==> src/rtl/memory_access_stage.sv <==
`default_nettype none
// ============================================================================
// Module      : memory_access_stage
// Description : EX/MEM pipeline register with a request/ack data-memory port.
//               Memory instructions stall upstream until the access is acked.
// Revision    : 1.0 - initial release
// ============================================================================
module memory_access_stage (
    input  logic        clk,
    input  logic        reset,
    input  logic        IRegWrite,
    input  logic [1:0]  IRegStore,
    input  logic        IMemWrite,
    input  logic        IMemRead,
    input  logic [15:0] IPCP2,
    input  logic [15:0] IALUResult,
    input  logic [15:0] I3rdArg,
    input  logic [2:0]  IRd,
    input  logic        IMemAck,
    input  logic [15:0] IMemRData,
    output logic        ORegWrite,
    output logic [1:0]  ORegStore,
    output logic [15:0] OPCP2,
    output logic [15:0] OALUResult,
    output logic [15:0] OLoadData,
    output logic [2:0]  ORd,
    output logic        OMemReq,
    output logic        OMemWE,
    output logic [15:0] OMemAddr,
    output logic [15:0] OMemWData,
    output logic        OStall
);

    typedef enum logic [1:0] {
        ST_IDLE = 2'd0,
        ST_REQ  = 2'd1,
        ST_DONE = 2'd2
    } state_t;

    state_t      state_q, state_d;

    logic        reg_write_q, reg_write_d;
    logic [1:0]  reg_store_q, reg_store_d;
    logic        mem_write_q, mem_write_d;
    logic        mem_read_q,  mem_read_d;
    logic [15:0] pcp2_q,      pcp2_d;
    logic [15:0] alu_q,       alu_d;
    logic [15:0] arg3_q,      arg3_d;
    logic [2:0]  rd_q,        rd_d;
    logic [15:0] load_q,      load_d;

    logic        in_req;

    assign in_req = (state_q == ST_REQ);

    always_comb begin
        state_d     = state_q;
        reg_write_d = reg_write_q;
        reg_store_d = reg_store_q;
        mem_write_d = mem_write_q;
        mem_read_d  = mem_read_q;
        pcp2_d      = pcp2_q;
        alu_d       = alu_q;
        arg3_d      = arg3_q;
        rd_d        = rd_q;
        load_d      = load_q;

        if (!in_req) begin
            reg_write_d = IRegWrite;
            reg_store_d = IRegStore;
            mem_write_d = IMemWrite;
            mem_read_d  = IMemRead;
            pcp2_d      = IPCP2;
            alu_d       = IALUResult;
            arg3_d      = I3rdArg;
            rd_d        = IRd;
            state_d     = (IMemRead || IMemWrite) ? ST_REQ : ST_IDLE;
        end else if (IMemAck) begin
            state_d = ST_DONE;
            // Read+write together behaves as a store, so no load capture.
            if (mem_read_q && !mem_write_q) begin
                load_d = IMemRData;
            end
        end
    end

    always_ff @(posedge clk or posedge reset) begin
        if (reset) begin
            state_q     <= ST_IDLE;
            reg_write_q <= 1'b0;
            reg_store_q <= 2'd0;
            mem_write_q <= 1'b0;
            mem_read_q  <= 1'b0;
            pcp2_q      <= 16'd0;
            alu_q       <= 16'd0;
            arg3_q      <= 16'd0;
            rd_q        <= 3'd0;
            load_q      <= 16'd0;
        end else begin
            state_q     <= state_d;
            reg_write_q <= reg_write_d;
            reg_store_q <= reg_store_d;
            mem_write_q <= mem_write_d;
            mem_read_q  <= mem_read_d;
            pcp2_q      <= pcp2_d;
            alu_q       <= alu_d;
            arg3_q      <= arg3_d;
            rd_q        <= rd_d;
            load_q      <= load_d;
        end
    end

    // Writeback sees a bubble while the access is outstanding.
    assign ORegWrite  = reg_write_q && !in_req;
    assign ORegStore  = reg_store_q;
    assign OPCP2      = pcp2_q;
    assign OALUResult = alu_q;
    assign OLoadData  = load_q;
    assign ORd        = rd_q;

    assign OMemReq    = in_req;
    assign OMemWE     = in_req && mem_write_q;
    assign OMemAddr   = alu_q;
    assign OMemWData  = arg3_q;
    assign OStall     = in_req;

endmodule
`default_nettype wire

==> config.mk <==
export PLATFORM = ihp-sg13g2
export DESIGN_NAME = memory_access_stage
export DESIGN_NICKNAME = d
export VERILOG_FILES = /design/src/rtl/memory_access_stage.sv
export SDC_FILE = /design/constraint.sdc
export NUM_CORES = 1
export LEC_CHECK = 0
export BUFFER_PORTS_ARGS = -buffer_cell sg13g2_buf_2
export CAP_MARGIN = 20
export CORE_MARGIN = 25
export CORE_UTILIZATION = 50
export CTS_CLUSTER_DIAMETER = 80
export CTS_CLUSTER_SIZE = 7
export DETAILED_ROUTE_END_ITERATION = 6
export GPL_TIMING_DRIVEN = 0
export PLACE_DENSITY = 0.87
export SETUP_SLACK_MARGIN = 0.2
export SYNTH_ARGS = -nofsm -noshare
export SYNTH_HDL_FRONTEND = slang
export SYNTH_SLANG_ARGS = --single-unit
==> constraint.sdc <==
create_clock -name clk -period 3.7 [get_ports clk]
set_clock_uncertainty 0.1 [all_clocks]
set_input_delay 0.185 -clock clk [delete_from_list [all_inputs] [get_ports clk]]
set_output_delay 0.185 -clock clk [all_outputs]
set_load 0.02 [all_outputs]
Yosys cells after proc, flatten, opt, wreduce, memory -nomap -nowiden

Cells that the tools add are included.

Input bits: 75
Output and inout port bits: 89
Word-level logic and storage cells: 22
Bits in registers: 74

Reduce and logical (&&, ||, !) cells: 7
Multiplexer cells: 3
Equality and inequality tests: 2

Operators by type and width:

| kind                                                                   | count |
|---|---|
| 2-bit two-way mux                                                      | 2 |
| 1-bit logical AND                                                      | 3 |
| 3-bit AND reduction                                                    | 1 |
| 2-bit by 1-bit equality test with 1-bit output (second input constant) | 1 |
| 1-bit zero test                                                        | 2 |
| 2-bit != test (second input constant)                                  | 1 |
| 1-bit logical OR                                                       | 1 |
| 1-bit two-way mux                                                      | 1 |

Longest topological paths before layout

Gate-level depths: netlist (run 1).

Word-level depth: 3
Gate-level depth with buffers: 6
Gate-level depth less buffers: 4

Least setup slack after synthesis (run 1)

No wires, ideal clock.

Kind: register to register
From: register state_q[1]
To: register load_q[0] (netlist: OLoadData[0])
Setup time: 122 ps
Required time: 3478 ps
Buffers on the path: 2
Slack: 2622 ps
Clock period less this slack: 1078 ps
Cell stages (with the launch flop): 7
Data arrival time: 856 ps
Path through: dfrbpq_1 nand2b_2 inv_2 and4_1 buf_8 buf_8 mux2_1

Cells in the longest elaborated chain, start to end: 2

Ends and longest elaborated chain:

| element                                        | line | text |
|---|---|---|
| from (decl)                                    | 40   | `state_t state_q, state_d;` |
| from (signal assigned)                         | 100  | `state_q <= state_d;` |
| 2-bit by 1-bit equality test with 1-bit output | 54   | `assign in_req = (state_q == ST_REQ);` |
| named net OMemReq                              | 27   | `output logic OMemReq,` |
| 3-bit AND reduction (no line)                  | n/a  |  |
| to (signal assigned)                           | 109  | `load_q <= load_d;` |
| to (decl)                                      | 50   | `logic [15:0] load_q, load_d;` |

The timed path passes the listed nets, and every way through them passes these cells.
A chain may end at the register's enable or synchronous reset.

Worst setup path after layout (run 1)

From: register state_q[1]
To: output ORegWrite

Cells in the longest elaborated chain, start to end: 3

Ends and longest elaborated chain:

| element                                        | line | text |
|---|---|---|
| 2-bit by 1-bit equality test with 1-bit output | 54   |  |
| 1-bit zero test                                | 114  | `assign ORegWrite = reg_write_q && !in_req;` |
| 1-bit logical AND                              | 114  |  |
| to (decl)                                      | 21   | `output logic ORegWrite,` |

No other way between the ends.

==> impl_metrics.yaml, run 1 <==
setup_path:
  rr_worst_depth: 6
  cp_common_cell: "buf_2"
  cp_cell_sequence: "nand2b_2 > buf_2 > buf_1 > buf_2 > and2_1 > buf_2"
  crit_path_top_delay_cell: "buf_1"
  start_kind: "register"
  r2r_start: "state_q[1]"
  worstPathArrival_ns: 1.24
  end_kind: "output port"
  crit_type: "reg2out"
  critPathMaxFanout: 8
  r2r_slack_ns: 2.30
  cpPeakStageDelay_ns: 0.20
  required_ns: 3.41
  cp_top_family: "buffers and inverters"
  cp-startpoint: "state_q[1]"
  critPathBufInv: 4
  crit_cells: 6
synthesis:
  synth_nets: 256
  seq_area_frac_synth_pct: 69.2
  synthTopCellsByArea: "dfrbpq_1 69%, mux2_1 25%, buf_1 2.6%, buf_8 0.90%, buf_2 0.69%"
  syn_inst: 181
  yosys.area.top_type: "dfrbpq_1"
  syn_area_mm2: 0.00524
  ys_ff_latch: 74
  yosys_warnings: 1
  synth_cell_types: 13
  synth.avg_cell_area_um2: 28.9
  synth_top_area_share_pct: 69.2
placement:
  port_buffers: 163
  dp_cells: 364
  dpl.hpwl_mm: 10.7
  gp_congestion: 0.590
floorplanning:
  taps: 0
  ios: 164
  core_mm2: 0.0100
  fp.dieW_um: 152
  fp.dieH_um: 152
  die-area_mm2: 0.0232
  std_cell_rows: 26
  initial_utilization_pct: 52.4
timing:
  finalMaxSlewViolations: 0
  tightest_slew_ns: 0.255
  final.setup.tns_ns: 0
  final-setup-viol-count: 0
  drv_fanout: 1
  max_freq_mhz: 656
  hold_viol_final: 0
  hold_ws_ns: 0.139
  max_slew_margin_pct: 89.8
  fin_crit_sh_pct: 41.2
  rsz0062_at_grt: "no"
  fin_crit_ns: 1.52
pwr:
  p_leak_nw: 191
  clockPowerShare_pct: 19.0
  p_comb_share_pct: 27.9
  cellPowerDensity_mw_per_mm2: 333
  peakVddDrop_mv: 5.12
  p_sw_mw: 0.696
  intPower_mw: 2.13
  switching_share_pct: 24.6
  sequentialPowerShare_pct: 53.1
finish:
  n_antenna_cell: 0
  layout.area.seq_mm2: 0.00363
  nFillCells: 308
  drive_gt1_share_pct: 40.9
  multi_input_area_mm2: 0.00137
  stdcell_count: 460
  nNetsFinal: 531
  fin_util_pct: 84.8
  area_delta_synth_final_pct: 61.9
clock_tree:
  cts_buffers: 17
  clock_latency_ns: 0.32
  cts-htree-levels: 4
  cts.sinks: 74
  cts_max_path_buffers: 2
  cts.clk_slew.worst_paths_ns: 0.03
  cts-root-buf: "buf_4"
  cts_tree: "done"
global_route:
  grt_pass1_vias: 2638
  grt_pass1_wl_mm: 22.8
  overflow: 0
  grt_util_all_layers_pct: 9.14
  antenna_found_initial: 0
  grt_max_degree: 17
route:
  routed_via_density: 5.23
  drt-initial-drc-count: 201
  routed_wl_mm: 15.7
  via_count: 2407
  drc: 0
  drtAntennaViolNets: 0
  dr.pass1.iters: 4
  wire_per_inst_um: 34.1
run_status:
  violations: "max-fanout violations"
  status: "complete, but fails checks"
job:
  drv_cap: 0
hold_path:
  hold_class: "in2async"
==> cells by family (layout without fill, tap and decap cells) <==
| kind of cell | after synthesis | after routing | share of synthesized area (%) |
|---|---|---|---|
| multiplexers | 71 | 71 | 24.6 |
| AND/OR/NAND/NOR | 7 | 7 | 1.35 |
| buffers and inverters | 28 | 307 | 4.57 |
| AO/OA/AOI/OAI | 1 | 1 | 0.243 |
| flip-flops | 74 | 74 | 69.2 |
==> power by group through the flow <==
stage,clock network (mW),logic [mW],registers (mW)
detailed placement,0,0.738,1.49
global route,0.580,0.839,1.52
floorplan,0,0.276,1.62
CTS,0.545,0.785,1.49
finish,0.538,0.788,1.50
global placement,0,0.710,1.49
==> routing by layer <==
metal / vias to the layer above / GRT usage [%] / wire length [µm] / share of wire (%)
Metal5: - / 0 / 0 / 0
Metal4: 0 / 0.442 / 352 / 2.2
Metal3: 47 / 12.8 / 6180 / 39
Metal2: 1133 / 24.8 / 9170 / 58
Metal1: 1227 / - / - / -
==> stage by stage <==
stage | total power, mW | instance area (µm²) | worst slack [ns]
2_1_floorplan | 1.89 | 5240 | 1.92
3_3_place_gp | 2.20 | 6720 | 1.48
3_5_place_dp | 2.23 | 6860 | 2.32
4_1_cts | 2.82 | 8480 | 2.14
5_1_grt | 2.94 | 8480 | 2.09
6_report | 2.83 | 8480 | 2.18
==> cell usage in the layout (no fill, tap or decap) <==
cell | synthesis | layout
buf_1 | 19 | 39
and2_1 | 2 | 2
mux2_1 | 71 | 71
nor3_1 | 1 | 1
a21o_1 | 1 | 1
inv_2 | 1 | 1
inv_1 | 2 | 8
nor2_1 | 2 | 2
and4_1 | 1 | 1
dfrbpq_1 | 74 | 74
buf_8 | 2 | 18
nand2b_2 | 1 | 1
dlygate4sd3_1 | 0 | 73
buf_2 | 4 | 167
buf_4 | 0 | 1
==> worst reg2reg max path: stages (launching register included) <==
cell and delay (ns):
dfrbpq_1 0.17, nand2b_2 0.10, buf_2 0.10, buf_1 0.20, buf_2 0.15, buf_1 0.23, mux2_1 0.22
==> registers in the layout, indices dropped and copies added (netlist names) <==
name,cells
mem_read_q,1
OMemWData,16
OPCP2,16
OALUResult,16
mem_write_q,1
state_q,2
OLoadData,16
ORd,3
reg_write_q,1
ORegStore,2
==> final timing paths <==
path / end
min in group clk: OMemWData[1]
hold reg to reg: OMemWData[1]
max in group asynchronous: OALUResult[3]
setup / recovery: ORegWrite
setup reg to reg: OALUResult[1]
hold / removal: OPCP2[12]
==> cells in the mapped netlist <==
cell and number:
buf_1 19, a21o_1 1, buf_2 4, nand2b_2 1, inv_2 1, mux2_1 71, and4_1 1, nor3_1 1
and2_1 2, dfrbpq_1 74, buf_8 2, inv_1 2, nor2_1 2
==> final cells by class <==
type	instances	area share, %
multi-input combinational	79	16.2
inverter	3	0.214
clock inverter	6	0.385
clock buffer	17	4.62
sequential	74	42.8
buffer	25	2.61
timing repair buffer	256	33.2
==> repair_timing <==
action                                 4_1_cts  5_1_grt
endpoints found under the hold margin       74        0
setup buffers                                0        0
gates resized for setup                      0        0
hold buffers                                73        0
Note: power is estimated with default switching activity, not from simulation.
==> inputs of run 2 (changes only) <==
- ABC_AREA: not set -> 1
- CORE_UTILIZATION: 50 -> 47
- PLACE_DENSITY: 0.87 -> 0.81
- clock period: 3.7 -> 1.5 ns (I/O delays scaled with it)
==> impl_metrics.yaml, run 2 <==
setup_path:
  critPathMaxFanout: 8
  start_kind: "register"
  end_kind: "register"
  rr_worst_depth: 8
  critPathBufInv: 5
  worstPathArrival_ns: 1.30
  r2r_start: "state_q[1]"
  crit_path_top_delay_cell: "dfrbpq_1"
  cp_cell_sequence: "inv_4 > nand3_1 > buf_4 > buf_1 > buf_2 > buf_1 > nor3_1 > nor2_2"
  cp_top_family: "buffers and inverters"
  crit_cells: 8
  cpPeakStageDelay_ns: 0.19
  required_ns: 1.61
  cp-startpoint: "state_q[1]"
  crit_type: "reg2reg"
  cp_common_cell: "buf_1"
timing:
  hold_viol_final: 0
  finalMaxSlewViolations: 0
  final.setup.tns_ns: 0
  rsz0062_at_grt: "no"
  fin_crit_ns: 1.19
  tightest_slew_ns: 0.258
  drv_fanout: 1
  hold_ws_ns: 0.0143
  max_slew_margin_pct: 89.7
  final-setup-viol-count: 0
  fin_crit_sh_pct: 79.4
  max_freq_mhz: 839
run_status:
  status: "complete, but fails checks"
  violations: "max-fanout violations"
clock_tree:
  cts_tree: "done"
  cts-htree-levels: 4
  clock_latency_ns: 0.33
  cts_buffers: 17
  cts.clk_slew.worst_paths_ns: 0.03
  cts_max_path_buffers: 2
  cts.sinks: 74
  cts-root-buf: "buf_4"
synthesis:
  syn_inst: 239
  synth.avg_cell_area_um2: 23.3
  synth_cell_types: 19
  syn_area_mm2: 0.00557
  synth_comb_area_leader: "multiplexers"
  synth.mux.area_fraction_pct: 17.3
  yosys.area_share.simple_pct: 10.2
  synthTopCellsByCount: "74 x dfrbpq_1, 53 x mux2_1, 22 x inv_1"
  synth_nets: 314
  synth_top_area_share_pct: 65.1
  synthFlopType: "dfrbpq_1"
  yosys_warnings: 1
  synth_xor_area_share_pct: 0
  synth_compound_area_share_pct: 0.554
  synth.most_common_cell: "dfrbpq_1"
  synthTopCellsByArea: "dfrbpq_1 65%, mux2_1 17%, nor3_1 2.8%, nor2b_2 2.5%, buf_1 2.2%"
  ys_ff_latch: 74
  seq_area_frac_synth_pct: 65.1
  yosys.area.top_type: "dfrbpq_1"
finish:
  fin_util_pct: 77.7
  area_delta_synth_final_pct: 59.5
  nFillCells: 428
  n_antenna_cell: 0
  nNetsFinal: 595
  drive_gt1_share_pct: 41.8
  final_common_cell: "buf_2"
  layout_common_cells: "170 x buf_2, 74 x dfrbpq_1, 73 x dlygate4sd3_1"
  stdcell_area_mm2: 0.00888
pwr:
  power_mw: 7.15
  p_leak_nw: 254
  cellPowerDensity_mw_per_mm2: 805
  peakVddDrop_mv: 6.00
floorplanning:
  die-area_mm2: 0.0252
  std_cell_rows: 28
  taps: 0
  fp.dieW_um: 159
  ios: 164
  initial_utilization_pct: 48.7
  core_mm2: 0.0114
  fp.dieH_um: 159
route:
  drt-initial-drc-count: 159
  drt-metal2-wl_mm: 9.56
  routed_wl_mm: 16.4
  drc: 0
  via_count: 2677
  wl_metal3_mm: 6.58
  routed_via_density: 5.11
  dr.pass1.iters: 4
  drtAntennaViolNets: 0
  wl_metal4_um: 267
  wire_per_inst_um: 31.3
global_route:
  overflow: 0
  grt_pass1_wl_mm: 23.6
  antenna_found_initial: 0
  grt_pass1_vias: 2927
  grt_max_degree: 17
  grt_util_all_layers_pct: 8.76
placement:
  port_buffers: 163
  dpl.hpwl_mm: 11.2
  place_area_mm2: 0.00721
  gp_congestion: 0.581
hold_path:
  hold_class: "in2async"
job:
  drv_cap: 0
[run 2: cells by family (layout without fill, tap and decap cells)]
logic type	Yosys count	after routing
flops	74	74
simple gates	58	58
mux	53	53
buf+inv	51	336
compound gates	3	3
[run 2: worst paths after layout]
| kind | to | slack, ns |
|---|---|---|
| setup / recovery | OLoadData[0] | 0.31 |
| hold / removal | OLoadData[7] | 0.01 |
| setup reg to reg | OLoadData[0] | 0.31 |
| hold reg to reg | OMemWData[0] | 0.22 |
| max in group asynchronous | OPCP2[4] | 0.63 |
| min in group clk | OMemWData[7] | 0.19 |
[run 2: what timing repair did]
item / 4_1_cts / 5_1_grt
hold endpoints to repair: 74 / 0
setup endpoints to repair: 20 / 18
hold buffers: 73 / 0
resized for setup: 4 / 2
setup buffers: 0 / 4
[run 2: final cells by class]
type                            count  area [µm²]  area share, %
Clock inverter                      6        32.7          0.368
Clock buffer                       17         392           4.41
Buffer                             27         254           2.86
Sequential cell                    74        3630           40.8
Multi-Input combinational cell    114        1560           17.6
Inverter                           24         142           1.59
Timing Repair Buffer              262        2880           32.4
[run 2: report_power, final]
part	switching, mW	total (mW)	internal [mW]
sequential	0.219	3.66	3.44
combinational	1.07	2.14	1.07
clock	0.540	1.36	0.815
[run 2: worst reg2reg max path, delay by kind of cell (launching register included)]
kind                   cells  stage delay [ns]
buffers and inverters      5             0.52
AND/OR/NAND/NOR            3             0.27
flip-flops                 1             0.19
[run 2: metrics by stage]
step,cells,setup slack [ns]
6_report,524,0.308
5_1_grt,524,0.221
4_1_cts,520,0.218
3_5_place_dp,424,0.109
3_3_place_gp,402,0.169
2_1_floorplan,239,0.474
[run 2: layer usage]
layer   vias up  global-route usage [%]  share of wire (%)
Metal5        -                       0                  0
Metal4        0                   0.316                1.6
Metal3       32                    12.4                 40
Metal2     1252                    23.6                 58
Metal1     1393                       -                  -
==> inputs of run 3 (changes only) <==
- CORE_UTILIZATION: 47 -> 42
- PLACE_DENSITY: 0.81 -> 0.77
- clock period: 1.5 -> 1.02 ns (I/O delays scaled with it)
==> impl_metrics.yaml, run 3 (same netlist as run 2, synthesis figures left out) <==
pwr:
  peakVddDrop_mv: 16.4
  p_leak_nw: 277
  cellPowerDensity_mw_per_mm2: 1170
floorplanning:
  ios: 164
  core_mm2: 0.0130
  std_cell_rows: 30
  fp.dieH_um: 165
  initial_utilization_pct: 43.0
  fp.dieW_um: 165
  die-area_mm2: 0.0273
  taps: 0
global_route:
  grt_max_degree: 17
  antenna_found_initial: 0
  grt_pass1_wl_mm: 25.4
  grt_util_all_layers_pct: 8.96
  grt_use_metal4_pct: 0.220
  overflow: 0
  grtUsagemetal3_pct: 12.4
  grt_pass1_vias: 3037
  metal2_usage_pct: 24.8
  top_usage_layer: "Metal2"
timing:
  fin_crit_sh_pct: 112
  drv_fanout: 1
  setup_slack_ns: -0.118
  tightest_slew_ns: 0.227
  finalMaxSlewViolations: 0
  rsz0062_at_grt: "yes"
  max_slew_margin_pct: 90.9
  fin_crit_ns: 1.14
  max_freq_mhz: 878
  hold_viol_final: 0
  final-setup-viol-count: 30
setup_path:
  required_ns: 1.13
  critPathMaxFanout: 8
  end_kind: "register"
  worstPathArrival_ns: 1.25
  crit_type: "reg2reg"
  start_kind: "register"
  rr_worst_depth: 9
run_status:
  status: "complete, but fails checks"
  violations: "max-fanout violations, negative setup slack"
hold_path:
  hold_class: "in2async"
route:
  routed_wl_mm: 20.5
  wire_per_inst_um: 36.7
  drt-initial-drc-count: 218
  routed_via_density: 5.41
  drtAntennaViolNets: 0
  wl_metal4_um: 728
  drc: 0
  dr.pass1.iters: 4
  via_count: 3016
  wl_metal3_mm: 7.54
  drt-metal2-wl_mm: 12.2
placement:
  port_buffers: 163
  dp_cells: 424
  gp_congestion: 0.553
  dpl.hpwl_mm: 11.3
finish:
  fin_util_pct: 87.4
  layout_common_cells: "106 x buf_2, 101 x buf_8, 74 x dlygate4sd3_1"
  drive_gt1_share_pct: 59.5
  stdcell_count: 558
  area_delta_synth_final_pct: 103
  nNetsFinal: 620
  n_antenna_cell: 0
  final_common_cell: "buf_2"
clock_tree:
  cts_buffers: 17
  clock_latency_ns: 0.33
  cts_tree: "done"
  cts_max_path_buffers: 2
  cts.clk_slew.worst_paths_ns: 0.03
  cts-htree-levels: 4
  cts-root-buf: "buf_4"
  cts.sinks: 74
job:
  drv_cap: 0
## run 3: changes by cell type in the layout (fill, tap and decap cells not counted), moves of 4 or more
cell,delta
buf_8,+82
nor3_2,+15
buf_16,+18
nor2_2,+4
nor3_1,-15
dfrbpq_2,+50
nor2b_2,+5
buf_1,-6
buf_2,-64
nor2b_1,-5
dfrbpq_1,-50
nor2_1,-4
## run 3: area by class of cell
type                            count  area [µm²]
Fill cell                         337        1640
Buffer                             27         566
Timing Repair Buffer              287        4690
Inverter                           24         156
Multi-Input combinational cell    114        1700
Clock buffer                       26         457
Clock inverter                      6        32.7
Sequential cell                    74        3720
## run 3: repair_timing
| item | 4_1_cts | 5_1_grt |
|---|---|---|
| resized for setup | 117 | 136 |
| endpoints found under the hold margin | 75 | 0 |
| pin swaps | 2 | 1 |
| setup buffers | 24 | 4 |
| hold buffers | 74 | 0 |
| setup endpoints to repair | 123 | 141 |
## run 3: critical path: stages, from the launching register on
cell      delay [ns]
dfrbpq_2        0.19
inv_4           0.03
nand2_2         0.06
buf_8           0.09
buf_16          0.07
buf_1           0.10
buf_16          0.09
buf_16          0.07
buf_16          0.07
mux2_1          0.14
## run 3: through the flow
step / area, µm² / setup TNS [ns] / power, mW / setup slack, ns / hold WS (ns)
global route: 11300 / -3.56 / 13.7 / -0.156 / 0.154
global placement: 7080 / 0 / 8.21 / 0.0548 / 0.118
finish: 11300 / -1.93 / 13.3 / -0.118 / 0.142
CTS: 9910 / -1.32 / 11.4 / -0.0847 / 0.141
detailed placement: 7240 / -16.77 / 8.33 / -0.381 / 0.116
floorplan: 5600 / 0 / 7.07 / 0.139 / 0.0504
## run 3: report_power, final
group,switching [mW],internal [mW]
Sequential,0.510,5.18
Combinational,1.93,3.45
Clock,0.891,1.30
## run 3: routing by layer
layer / vias up / part of all wire, %
Metal3: 86 / 37
Metal4: 0 / 3.6
Metal2: 1478 / 60
Metal5: - / 0
Metal1: 1452 / -
## run 3: worst paths after layout
| kind | from | end | slack, ns |
|---|---|---|---|
| max in group asynchronous | reset | OALUResult[10] | 0.25 |
| worst min-delay path | reset | OLoadData[8] | 0.14 |
| worst min register to register | ORd[0] | ORd[0] | 0.22 |
| worst max register to register | state_q[1] | ORd[1] | -0.12 |
| min in group clk | IMemAck | state_q[1] | 0.17 |
| worst max-delay path | state_q[1] | ORd[1] | -0.12 |
